==> src/rtl/burst_line_adapter_pkg.sv <==
// burst_line_adapter_pkg
//   Shared types and helpers for the line-to-burst adapter.
//   - state_t     : adapter FSM state encoding
//   - beat_stride : byte distance between consecutive beats of a burst
package burst_line_adapter_pkg;

  typedef enum logic [2:0] {
    IDLE       = 3'd0,
    RD_REQ     = 3'd1,
    RD_COLLECT = 3'd2,
    WR_BEAT    = 3'd3,
    DONE       = 3'd4
  } state_t;

  function automatic int unsigned beat_stride(input int unsigned beat_w);
    return beat_w / 8;
  endfunction

endpackage

==> src/rtl/burst_beat_counter.sv <==
// burst_beat_counter
//   Beat index counter shared by the read and write paths. The counter is
//   log2(BEATS) bits wide, so the last beat is the all-ones value. Clear has
//   priority over enable; the adapter clears it on the final beat so the
//   return to 0 is always explicit.
// Ports:
//   clk, rst : clock, synchronous active-high reset
//   clr      : force count to 0
//   en       : advance count by one
//   cnt      : current beat index
//   last     : cnt is the final beat index
module burst_beat_counter
  import burst_line_adapter_pkg::*;
#(
  parameter int unsigned CNT_W = 2
) (
  input  logic             clk,
  input  logic             rst,
  input  logic             clr,
  input  logic             en,
  output logic [CNT_W-1:0] cnt,
  output logic             last
);

  always_ff @(posedge clk) begin
    if (rst || clr) begin
      cnt <= '0;
    end else if (en) begin
      cnt <= cnt + CNT_W'(1);
    end
  end

  assign last = &cnt;

endmodule

==> src/rtl/burst_line_adapter.sv <==
// burst_line_adapter
//   Converts one LINE_W-bit cache line read or write on the DFP side into
//   BEATS = LINE_W/BEAT_W beat transfers on the bmem side. Reads issue one
//   burst request, collect beats into a line buffer and complete with a
//   single-cycle dfp_resp; writes stream latched line slices under bmem_ready
//   backpressure.
// Build option:
//   BURST_LINE_ADAPTER_RADDR_CHECK_EN - check bmem_raddr of each returning
//   beat against the expected beat address; mismatching beats are dropped
//   and stray or mismatching beats set the sticky err flag. Without it
//   bmem_raddr is unused and err is constant 0.
// Ports:
//   clk, rst                          : clock, synchronous active-high reset
//   dfp_addr/read/write/wdata         : line request from the cache
//   dfp_rdata, dfp_resp               : read line, completion pulse
//   bmem_addr/read/write/wdata/ready  : burst request / write beat handshake
//   bmem_raddr/rdata/rvalid           : returning read beats
//   busy                              : FSM not idle
//   err                               : sticky protocol error
//
// state      | meaning
// -----------+------------------------------------------------------
// IDLE       | waiting for dfp_read / dfp_write (read wins)
// RD_REQ     | bmem_read held at base until bmem_ready
// RD_COLLECT | accepting read beats into the line buffer
// WR_BEAT    | presenting write slice cnt until bmem_ready
// DONE       | one-cycle dfp_resp, requests ignored
module burst_line_adapter
  import burst_line_adapter_pkg::*;
#(
  parameter int unsigned LINE_W = 256,
  parameter int unsigned BEAT_W = 64,
  parameter int unsigned ADDR_W = 32
) (
  input  logic              clk,
  input  logic              rst,
  input  logic [ADDR_W-1:0] dfp_addr,
  input  logic              dfp_read,
  input  logic              dfp_write,
  input  logic [LINE_W-1:0] dfp_wdata,
  output logic [LINE_W-1:0] dfp_rdata,
  output logic              dfp_resp,
  output logic [ADDR_W-1:0] bmem_addr,
  output logic              bmem_read,
  output logic              bmem_write,
  output logic [BEAT_W-1:0] bmem_wdata,
  input  logic              bmem_ready,
  input  logic [ADDR_W-1:0] bmem_raddr,
  input  logic [BEAT_W-1:0] bmem_rdata,
  input  logic              bmem_rvalid,
  output logic              busy,
  output logic              err
);

  localparam int unsigned BEATS  = LINE_W / BEAT_W;
  localparam int unsigned CNT_W  = $clog2(BEATS);
  localparam int unsigned STRIDE = beat_stride(BEAT_W);
  localparam logic [ADDR_W-1:0] OFF_MASK = ADDR_W'(LINE_W / 8 - 1);

  if (LINE_W % BEAT_W != 0) begin : g_chk_div
    $error("burst_line_adapter: LINE_W must be a multiple of BEAT_W");
  end
  if (BEATS < 2 || (BEATS & (BEATS - 1)) != 0) begin : g_chk_pow2
    $error("burst_line_adapter: LINE_W/BEAT_W must be a power of two >= 2");
  end

  state_t            state, state_nxt;
  logic [ADDR_W-1:0] base;
  logic [LINE_W-1:0] wbuf;
  logic [LINE_W-1:0] rbuf;
  logic [LINE_W-1:0] line_nxt;
  logic [CNT_W-1:0]  cnt;
  logic              cnt_last;
  logic              cnt_en;
  logic              cnt_clr;
  logic              raddr_ok;
  logic              beat_ok;

`ifdef BURST_LINE_ADAPTER_RADDR_CHECK_EN
  assign raddr_ok = (bmem_raddr == base + ADDR_W'(cnt) * ADDR_W'(STRIDE));
`else
  logic unused_raddr;
  assign unused_raddr = ^bmem_raddr;
  assign raddr_ok     = 1'b1;
`endif

  // Beats are only meaningful while collecting; anything else is dropped.
  assign beat_ok = (state == RD_COLLECT) && bmem_rvalid && raddr_ok;

  assign cnt_en  = beat_ok || ((state == WR_BEAT) && bmem_ready);
  // Held at 0 outside the beat states so each burst starts at slice 0.
  assign cnt_clr = ((state != RD_COLLECT) && (state != WR_BEAT)) || (cnt_en && cnt_last);

  burst_beat_counter #(
    .CNT_W(CNT_W)
  ) u_cnt (
    .clk (clk),
    .rst (rst),
    .clr (cnt_clr),
    .en  (cnt_en),
    .cnt (cnt),
    .last(cnt_last)
  );

  always_ff @(posedge clk) begin
    if (rst) begin
      state <= IDLE;
    end else begin
      state <= state_nxt;
    end
  end

  always_comb begin
    state_nxt = state;
    unique case (state)
      IDLE: begin
        if (dfp_read) begin
          state_nxt = RD_REQ;
        end else if (dfp_write) begin
          state_nxt = WR_BEAT;
        end
      end
      RD_REQ:     if (bmem_ready) state_nxt = RD_COLLECT;
      RD_COLLECT: if (beat_ok && cnt_last) state_nxt = DONE;
      WR_BEAT:    if (bmem_ready && cnt_last) state_nxt = DONE;
      DONE:       state_nxt = IDLE;
      default:    state_nxt = IDLE;
    endcase
  end

  always_comb begin
    bmem_read  = 1'b0;
    bmem_write = 1'b0;
    bmem_addr  = '0;
    bmem_wdata = '0;
    dfp_resp   = 1'b0;
    busy       = (state != IDLE);
    case (state)
      RD_REQ: begin
        bmem_read = 1'b1;
        bmem_addr = base;
      end
      WR_BEAT: begin
        bmem_write = 1'b1;
        bmem_addr  = base;
        bmem_wdata = wbuf[cnt*BEAT_W +: BEAT_W];
      end
      DONE:    dfp_resp = 1'b1;
      default: ;
    endcase
  end

  // Line buffer with the current beat merged in; on the last beat this is
  // the complete line, published to dfp_rdata in the same edge.
  always_comb begin
    line_nxt = rbuf;
    line_nxt[cnt*BEAT_W +: BEAT_W] = bmem_rdata;
  end

  always_ff @(posedge clk) begin
    if (rst) begin
      base      <= '0;
      wbuf      <= '0;
      rbuf      <= '0;
      dfp_rdata <= '0;
    end else begin
      if ((state == IDLE) && (dfp_read || dfp_write)) begin
        base <= dfp_addr & ~OFF_MASK;
      end
      if ((state == IDLE) && !dfp_read && dfp_write) begin
        wbuf <= dfp_wdata;
      end
      if (beat_ok) begin
        rbuf <= line_nxt;
        if (cnt_last) begin
          dfp_rdata <= line_nxt;
        end
      end
    end
  end

`ifdef BURST_LINE_ADAPTER_RADDR_CHECK_EN
  always_ff @(posedge clk) begin
    if (rst) begin
      err <= 1'b0;
    end else if (bmem_rvalid && ((state != RD_COLLECT) || !raddr_ok)) begin
      err <= 1'b1;
    end
  end
`else
  assign err = 1'b0;
`endif

endmodule

==> config.mk <==
export PLATFORM = ihp-sg13g2
export DESIGN_NAME = burst_line_adapter
export DESIGN_NICKNAME = d
export VERILOG_FILES = /design/src/rtl/burst_line_adapter_pkg.sv /design/src/rtl/burst_beat_counter.sv /design/src/rtl/burst_line_adapter.sv
export SDC_FILE = /design/constraint.sdc
export NUM_CORES = 2
export LEC_CHECK = 0
export BUFFER_PORTS_ARGS = -buffer_cell sg13g2_buf_4
export CELL_PAD_IN_SITES_DETAIL_PLACEMENT = 1
export CELL_PAD_IN_SITES_GLOBAL_PLACEMENT = 2
export CORE_MARGIN = 35
export CORE_UTILIZATION = 30
export DETAILED_ROUTE_END_ITERATION = 10
export PLACE_DENSITY_LB_ADDON = 0.1
export SLEW_MARGIN = 10
export SYNTH_ARGS = -nofsm -noshare
export SYNTH_HDL_FRONTEND = slang
export SYNTH_SLANG_ARGS = --single-unit
==> constraint.sdc <==
create_clock -name clk -period 1.5 [get_ports clk]
set_input_delay 0.075 -clock clk [delete_from_list [all_inputs] [get_ports clk]]
set_output_delay 0.075 -clock clk [all_outputs]
set_load 0.01 [all_outputs]
==> ihp-sg13g2_excerpts/config.mk <==
# Excerpt of ihp-sg13g2/config.mk
# A value set with ?= is a default, which the design's own settings replace.
export DONT_USE_CELLS += \
sg13g2_lgcp_1 \
sg13g2_sighold \
sg13g2_slgcp_1 \
sg13g2_dfrbp_2
export CORE_MARGIN ?= 17.5
export PLACE_DENSITY ?= 0.65
export MIN_ROUTING_LAYER    ?= Metal2
export MAX_ROUTING_LAYER    ?= Metal5
==> ihp-sg13g2_excerpts/tech.lef <==
# Excerpt of ihp-sg13g2/lef/sg13g2_tech.lef
LAYER Metal2
  TYPE ROUTING ;
  DIRECTION VERTICAL ;
  PITCH 0.48 ;
  WIDTH 0.20 ;
END Metal2
LAYER Metal3
  TYPE ROUTING ;
  DIRECTION HORIZONTAL ;
  PITCH 0.42 ;
  WIDTH 0.20 ;
END Metal3
LAYER Metal4
  TYPE ROUTING ;
  DIRECTION VERTICAL ;
  PITCH 0.48 ;
  WIDTH 0.20 ;
END Metal4
LAYER Metal5
  TYPE ROUTING ;
  DIRECTION HORIZONTAL ;
  PITCH 0.42 ;
  WIDTH 0.20 ;
END Metal5
# Excerpt of ihp-sg13g2/lef/sg13g2_stdcell.lef
SITE CoreSite
  CLASS CORE ;
  SIZE 0.48 BY 3.78 ;
END CoreSite
==> ihp-sg13g2_excerpts/setRC.tcl <==
# Excerpt of ihp-sg13g2/setRC.tcl
# kohm/um and pF/um, for estimates until the routed wires are extracted.
set_layer_rc -layer Metal2 -resistance 2.53519E-03 -capacitance 1.69121E-04
set_layer_rc -layer Metal3 -resistance 1.54329E-03 -capacitance 1.82832E-04
set_layer_rc -layer Metal4 -resistance 6.31424E-04 -capacitance 1.66454E-04
set_layer_rc -layer Metal5 -resistance 6.84051E-04 -capacitance 8.57431E-05
set_wire_rc -signal -resistance 2.07259E-03 -capacitance 1.73072E-04
set_wire_rc -clock -resistance 2.48603E-03 -capacitance 1.44812E-04
==> ihp-sg13g2_excerpts/cells.lib <==
/* An excerpt, not the whole library; the values are those that the flow read. Cells: for some kinds
   of gate, the type with the most total area after synthesis. It also covers part of the worst
   setup path after layout. Some of that path's arcs have their delay table, in full. Of an arc's
   conditions, only those that set its delay on the path are kept. Other cells, attributes and
   tables are omitted. */
/* ihp-sg13g2/lib/sg13g2_stdcell_typ_1p20V_25C.lib */
library (sg13g2_stdcell_typ_1p20V_25C) {
  delay_model : table_lookup;
  capacitive_load_unit (1,pf);
  leakage_power_unit : "1pW";
  time_unit : "1ns";
  voltage_unit : "1V";
  nom_temperature : 25;
  nom_voltage : 1.2;
  operating_conditions (sg13g2_stdcell_typ_1p20V_25C) {
    process : 1;
    temperature : 25;
    voltage : 1.2;
  }
  lu_table_template (TIMING_DELAY_7x7ds1) {
    variable_1 : input_net_transition;
    variable_2 : total_output_net_capacitance;
  }
  cell (sg13g2_buf_16) {
    area : 45.36;
    cell_leakage_power : 1385.39;
    pin (X) {
      direction : "output";
      function : "A";
      max_capacitance : 4.8;
    }
    pin (A) {
      direction : "input";
      capacitance : 0.0170499;
    }
  }
  cell (sg13g2_buf_2) {
    area : 9.072;
    pin (X) {
      direction : "output";
      function : "A";
      max_capacitance : 0.6;
      timing () {
        related_pin : "A";
        timing_sense : positive_unate;
        timing_type : combinational;
        cell_rise (TIMING_DELAY_7x7ds1) {
          index_1 ("0.0186, 0.0966, 0.174, 0.3294, 0.6408, 1.263, 2.5074");
          index_2 ("0.001, 0.0468, 0.078, 0.1296, 0.216, 0.36, 0.6");
          values ( \
            "0.0560683, 0.126202, 0.169967, 0.241918, 0.362315, 0.562233, 0.895548", \
            "0.0935084, 0.164723, 0.20844, 0.280341, 0.400506, 0.601202, 0.934418", \
            "0.117733, 0.190429, 0.234213, 0.306203, 0.42641, 0.626761, 0.960431", \
            "0.152792, 0.229717, 0.272788, 0.344359, 0.46425, 0.664215, 0.997503", \
            "0.200937, 0.287749, 0.330368, 0.401223, 0.520785, 0.719891, 1.05289", \
            "0.26609, 0.368462, 0.411913, 0.48229, 0.601108, 0.800279, 1.13212", \
            "0.354724, 0.48041, 0.528316, 0.600564, 0.719995, 0.917843, 1.24889" \
          );
        }
      }
    }
    pin (A) {
      direction : "input";
      capacitance : 0.00261926;
    }
  }
  cell (sg13g2_dfrbpq_1) {
    area : 48.9888;
    cell_leakage_power : 510.516;
    pin (Q) {
      direction : "output";
      function : "IQ";
      max_capacitance : 0.3;
    }
    pin (CLK) {
      direction : "input";
      capacitance : 0.00276968;
    }
    pin (D) {
      direction : "input";
      capacitance : 0.00141962;
    }
    pin (RESET_B) {
      direction : "input";
      capacitance : 0.00508666;
    }
    ff (IQ,IQN) {
      clear : "RESET_B'";
      clocked_on : "CLK";
      next_state : "D";
    }
  }
  cell (sg13g2_mux2_1) {
    area : 18.144;
    cell_leakage_power : 246.339;
    pin (X) {
      direction : "output";
      function : "(!S*A0)+(S*A1)";
      max_capacitance : 0.3;
      timing () {
        related_pin : "S";
        timing_sense : negative_unate;
        timing_type : combinational;
        when : "(A0 * !A1)";
        cell_fall (TIMING_DELAY_7x7ds1) {
          index_1 ("0.0186, 0.0966, 0.174, 0.3294, 0.6408, 1.263, 2.5074");
          index_2 ("0.001, 0.0234, 0.039, 0.0648, 0.108, 0.18, 0.3");
          values ( \
            "0.138607, 0.204684, 0.240811, 0.299048, 0.395457, 0.555442, 0.821987", \
            "0.171992, 0.237997, 0.274246, 0.332492, 0.428918, 0.58914, 0.855724", \
            "0.193266, 0.259153, 0.295551, 0.353757, 0.450214, 0.610351, 0.876965", \
            "0.223782, 0.289763, 0.326061, 0.384371, 0.480781, 0.640974, 0.90745", \
            "0.268417, 0.334422, 0.370815, 0.429111, 0.525507, 0.685743, 0.952196", \
            "0.330238, 0.396961, 0.433315, 0.491585, 0.588106, 0.748273, 1.01484", \
            "0.412935, 0.481315, 0.517845, 0.576458, 0.672935, 0.833431, 1.0999" \
          );
        }
      }
    }
    pin (A0) {
      direction : "input";
      capacitance : 0.00278055;
    }
    pin (A1) {
      direction : "input";
      capacitance : 0.00288461;
    }
    pin (S) {
      direction : "input";
      capacitance : 0.00505031;
    }
  }
  cell (sg13g2_nor2b_1) {
    area : 9.072;
    cell_leakage_power : 130.258;
    pin (Y) {
      direction : "output";
      function : "!(A+!B_N)";
      max_capacitance : 0.3;
    }
    pin (A) {
      direction : "input";
      capacitance : 0.00292348;
    }
    pin (B_N) {
      direction : "input";
      capacitance : 0.00226593;
    }
  }
  cell (sg13g2_nor4_2) {
    area : 21.7728;
    pin (Y) {
      direction : "output";
      function : "!(A+B+C+D)";
      max_capacitance : 0.6;
      timing () {
        related_pin : "B";
        timing_sense : negative_unate;
        timing_type : combinational;
        cell_rise (TIMING_DELAY_7x7ds1) {
          index_1 ("0.0186, 0.0966, 0.174, 0.3294, 0.6408, 1.263, 2.5074");
          index_2 ("0.001, 0.0468, 0.078, 0.1296, 0.216, 0.36, 0.6");
          values ( \
            "0.106402, 0.381209, 0.565723, 0.870422, 1.38039, 2.23012, 3.64633", \
            "0.131772, 0.407908, 0.592791, 0.898184, 1.40872, 2.25888, 3.6756", \
            "0.148284, 0.429142, 0.614416, 0.91995, 1.43094, 2.28123, 3.69725", \
            "0.171035, 0.469407, 0.655678, 0.961455, 1.47611, 2.32276, 3.73989", \
            "0.198486, 0.541047, 0.735455, 1.04524, 1.55715, 2.40812, 3.82583", \
            "0.229612, 0.652975, 0.869757, 1.19948, 1.724, 2.5772, 3.99471", \
            "0.283305, 0.82364, 1.08197, 1.45514, 2.02385, 2.90841, 4.33699" \
          );
        }
      }
    }
    pin (A) {
      direction : "input";
      capacitance : 0.00575888;
    }
    pin (B) {
      direction : "input";
      capacitance : 0.00571716;
    }
    pin (C) {
      direction : "input";
      capacitance : 0.00567206;
    }
    pin (D) {
      direction : "input";
      capacitance : 0.00553397;
    }
  }
}
== The excerpt's cells in the synthesized netlist ==
Instances and area
  dfrbpq_1: number 736, area of all instances 36055.8 sq um
  mux2_1: number 732, area of all instances 13281.4 sq um
  nor2b_1: number 1147, area of all instances 10405.6 sq um
  buf_16: number 44, area of all instances 1995.8 sq um
  buf_2: number 63, area of all instances 571.5 sq um
  nor4_2: number 2, area of all instances 43.5 sq um
  other types (24): number 325, area of all instances 5287.2 sq um
  all cells: number 3049, area of all instances 67640.8 sq um

== Slew, load and delay along the final worst setup path ==
With extracted wires. A load is pins plus wire; the timer also models wire resistance, so a delay can differ from the table's value at that load.
Launch
  path type: register to register
  launch clock arrival: 0.3545 ns
Arc by arc
  dfrbpq_1: timing arc CLK->Q, transitions rise->fall, input wire delay 0.0000 ns, input slew 0.0256 ns, fanout 7, load 0.0336 pF, arc delay 0.2346 ns
  buf_1: timing arc A->X, transitions fall->fall, input wire delay 0.0004 ns, input slew 0.1081 ns, fanout 3, load 0.0189 pF, arc delay 0.1339 ns
  nor4_2: timing arc B->Y, transitions fall->rise, input wire delay 0.0001 ns, input slew 0.0680 ns, fanout 2, load 0.0152 pF, arc delay 0.2077 ns
  buf_1: timing arc A->X, transitions rise->rise, input wire delay 0.0001 ns, input slew 0.1952 ns, fanout 1, load 0.0066 pF, arc delay 0.1247 ns
  buf_2: timing arc A->X, transitions rise->rise, input wire delay 0.0001 ns, input slew 0.0419 ns, fanout 7, load 0.0522 pF, arc delay 0.1444 ns
  buf_1: timing arc A->X, transitions rise->rise, input wire delay 0.0018 ns, input slew 0.1128 ns, fanout 3, load 0.0254 pF, arc delay 0.1592 ns
  buf_8: timing arc A->X, transitions rise->rise, input wire delay 0.0002 ns, input slew 0.1099 ns, fanout 8, load 0.0591 pF, arc delay 0.1205 ns
  mux2_1: timing arc S->X, transitions rise->fall, input wire delay 0.0010 ns, input slew 0.0444 ns, fanout 1, load 0.0052 pF, arc delay 0.1620 ns
End of the path
  arrival time: 1.6453 ns
  required time: 1.7368 ns
  slack: 0.0915 ns

==> metrics.cfg <==
[floorplan]
rows = 124
initial_core_util_pct = 30.40
die_h_um = 544.8
ios = 747
core-area_mm2 = 0.2225
dieArea_mm2 = 0.2968
tapCellCount = 0
die_x_um = 544.8

[clock_network]
h-tree-depth = 4
numCtsBuffers = 109
tritoncts = built
cts_root_buffer = buf_16
path_clk_slew_ns = 0.03
clk_path_buf_depth = 3
worstSkewPairLatency_ns = 0.36
clock-sinks = 736

[setup_path]
cp_max_fo = 8
worstPathBufferInverterCount = 5
cp_top_family = buffers and inverters
cpMostUsedCell = buf_1
start_kind = register
startpoint = state[1]
critPathSlowestCell = dfrbpq_1
r2r_cells = 7
r2r_setup_slack_ns = 0.09
critPathArrivalTime_ns = 1.65
r2r-end = wbuf[121]
cp-end-kind = register
cp.required_ns = 1.74
crit_chain = buf_1 -> nor4_2 -> buf_1 -> buf_2 -> buf_1 -> buf_8 -> mux2_1
r2r_start = state[1]
crit_type = register to register
slowest_delay_ns = 0.23

[global_routing]
grt_overflow = 0
grt_start_max_net_pins = 17
grt_pass1_wl_mm = 249.9
grt_util_all_layers_pct = 7.620
grt_pass1_vias = 29563
antenna_found_initial = 2

[cells_and_area]
drive_gt1_share_pct = 20.61
final_cells = 5081
seq_area_mm2 = 0.03606
final_cell_mix = nor2b_1 (1100), tiehi (736), mux2_1 (732), dfrbpq_1 (732), buf_4 (721)
mostFrequentLayoutCell = nor2b_1
areaGrowthSynthToFinish_pct = 39.29
fin_nets = 5469
num-fill-cells = 14411
multi_input_area_mm2 = 0.02687
antenna_cells = 0

[sta]
fin_worst_skew_ns = 0.008447
drv_fanout = 1
final-setup-viol-count = 0
relSlewSlack_pct = 84.83
period_share_pct = 93.90
tightest_slew_ns = 0.3805
hold_violations = 0
whs_ns = 0.09441
rsz0062_at_grt = yes
slew_viol_final = 0
clock.fmax_ghz = 0.7100
min_period_ns = 1.409

[placement]
place.detailed.hpwl_mm = 145.5
dp_cells = 4617
gp_congestion = 0.5654
io_buffers = 703

[detailed_routing]
wl_metal3_mm = 89.20
via_per_inst = 4.973
dr_wl_metal4_um = 999
drc_errors = 0
wirelength_mm = 179.5
postRouteAntennaNets = 0
routedWlPerCell_um = 35.33
dr.pass1.iters = 4
wl_metal2_mm = 89.31
drt_iter0_drc = 733
route.vias.total = 25266

[outcome]
failed_checks = max-fanout violations
status = finished with violations

[yosys]
ys_ff_latch = 736
yosys_warnings = 1
synth_area_per_cell_um2 = 22.18
synth_cell_types = 30
netlist_area_mm2 = 0.06764
ys_seq_area_share_pct = 53.30
synthCells = 3049

[flow_run]
max_cap_violations = 0

[min_path]
hp-class = input pin to register
min_to = dfp_rdata[242]
hold-path-cell-count = 3
min_from = bmem_rdata[50]

[power_and_ir_drop]
p_leak_nw = 8410
powerDensity_mw_per_mm2 = 513.5
vdd_drop_max_uv = 14720

through the flow:
step           worst slack (ns)  total power [mW]  TNS [ns]  utilization (%)  area, um2
2_1_floorplan            0.4473             29.73         0                -      73010
3_3_place_gp             0.1151             30.78         0            37.02      82380
3_5_place_dp           -0.09255             30.79    -2.185            37.04      82410
4_1_cts                -0.03055             48.69   -0.2565            42.00      93440
5_1_grt                -0.04662             49.81    -1.416            42.34      94210
6_report                0.09146             48.38         0            42.34      94210
repair_timing:
item                                    CTS  global route
pin swaps                                 0             1
setup buffers                            10             5
hold buffers                            337             0
endpoints found under the setup margin  132           119
gates resized for setup                  68           105
endpoints found under the hold margin   481             0
logic make-up after synthesis:
logic type | count (synthesis) | synth area share (%)
AND/OR/NAND/NOR | 1198 | 16.13
multiplexers | 796 | 23.24
flip-flops | 736 | 53.30
buffers and inverters | 311 | 7.202
AO/OA/AOI/OAI | 5 | 0.08047
other | 2 | 0.02146
XOR/XNOR | 1 | 0.02146
how the worst max path moves through the flow:
stage	end	slack, ns	cells after the start
floorplan	rbuf[10]	0.45	6
CTS	bmem_wdata[8]	-0.03	6
global route	bmem_wdata[41]	-0.05	7
detailed placement	wbuf[168]	-0.09	7
finish	wbuf[121]	0.09	7
global placement	rbuf[54]	0.12	5
report_power, final:
part | switching (mW) | internal (mW) | total (mW)
Sequential | 0.152 | 27.3 | 27.4
Clock | 6.13 | 10.9 | 17.1
Combinational | 1.48 | 2.41 | 3.89
Total | 7.77 | 40.6 | 48.4
synth_stat cells:
master,n,share of area [%]
dfrbpq_1,736,53
nand3b_1,1,0.019
and3_1,1,0.019
buf_1,138,1.5
or4_1,1,0.021
buf_16,44,3.0
nand3_1,1,0.013
xnor2_1,1,0.021
nor2b_2,1,0.019
buf_2,63,0.84
mux4_1,64,3.6
nand2b_1,2,0.027
tielo,1,0.011
a221oi_1,1,0.021
mux2_1,732,20
buf_8,42,1.5
a21oi_1,2,0.027
nor2_1,4,0.043
nand2_1,3,0.032
a21o_1,1,0.019
buf_4,20,0.43
o21ai_1,1,0.013
nor4_2,2,0.064
or2_1,1,0.013
and2_1,30,0.40
nand4_1,3,0.048
inv_1,4,0.032
nor3_2,1,0.024
nor2b_1,1147,15
tiehi,1,0.011
area by class of cell:
cell class / instances / area share, %
tie cells: 742 / 5.716
inverters: 4 / 0.02311
clock buffers: 113 / 5.440
repair buffers: 1486 / 22.02
multi-input cells: 2000 / 28.52
flip-flops and latches: 736 / 38.28
state kept, by name, summed over array words and instances (netlist names):
| name | count |
|---|---|
| base | 27 |
| dfp_rdata | 256 |
| rbuf | 192 |
| state | 3 |
| u_cnt.cnt | 2 |
| wbuf | 256 |
tightest hold or removal path: stages:
cell	delay [ns]
buf_4	0.06
nor2b_1	0.14
mux2_1	0.14
per-layer routing:
layer	track usage (%)	part of all wire (%)
Metal5	0	0.0078
Metal4	0	0.56
Metal3	13.87	50
Metal2	16.81	50
(Power assumes the default switching activity.)
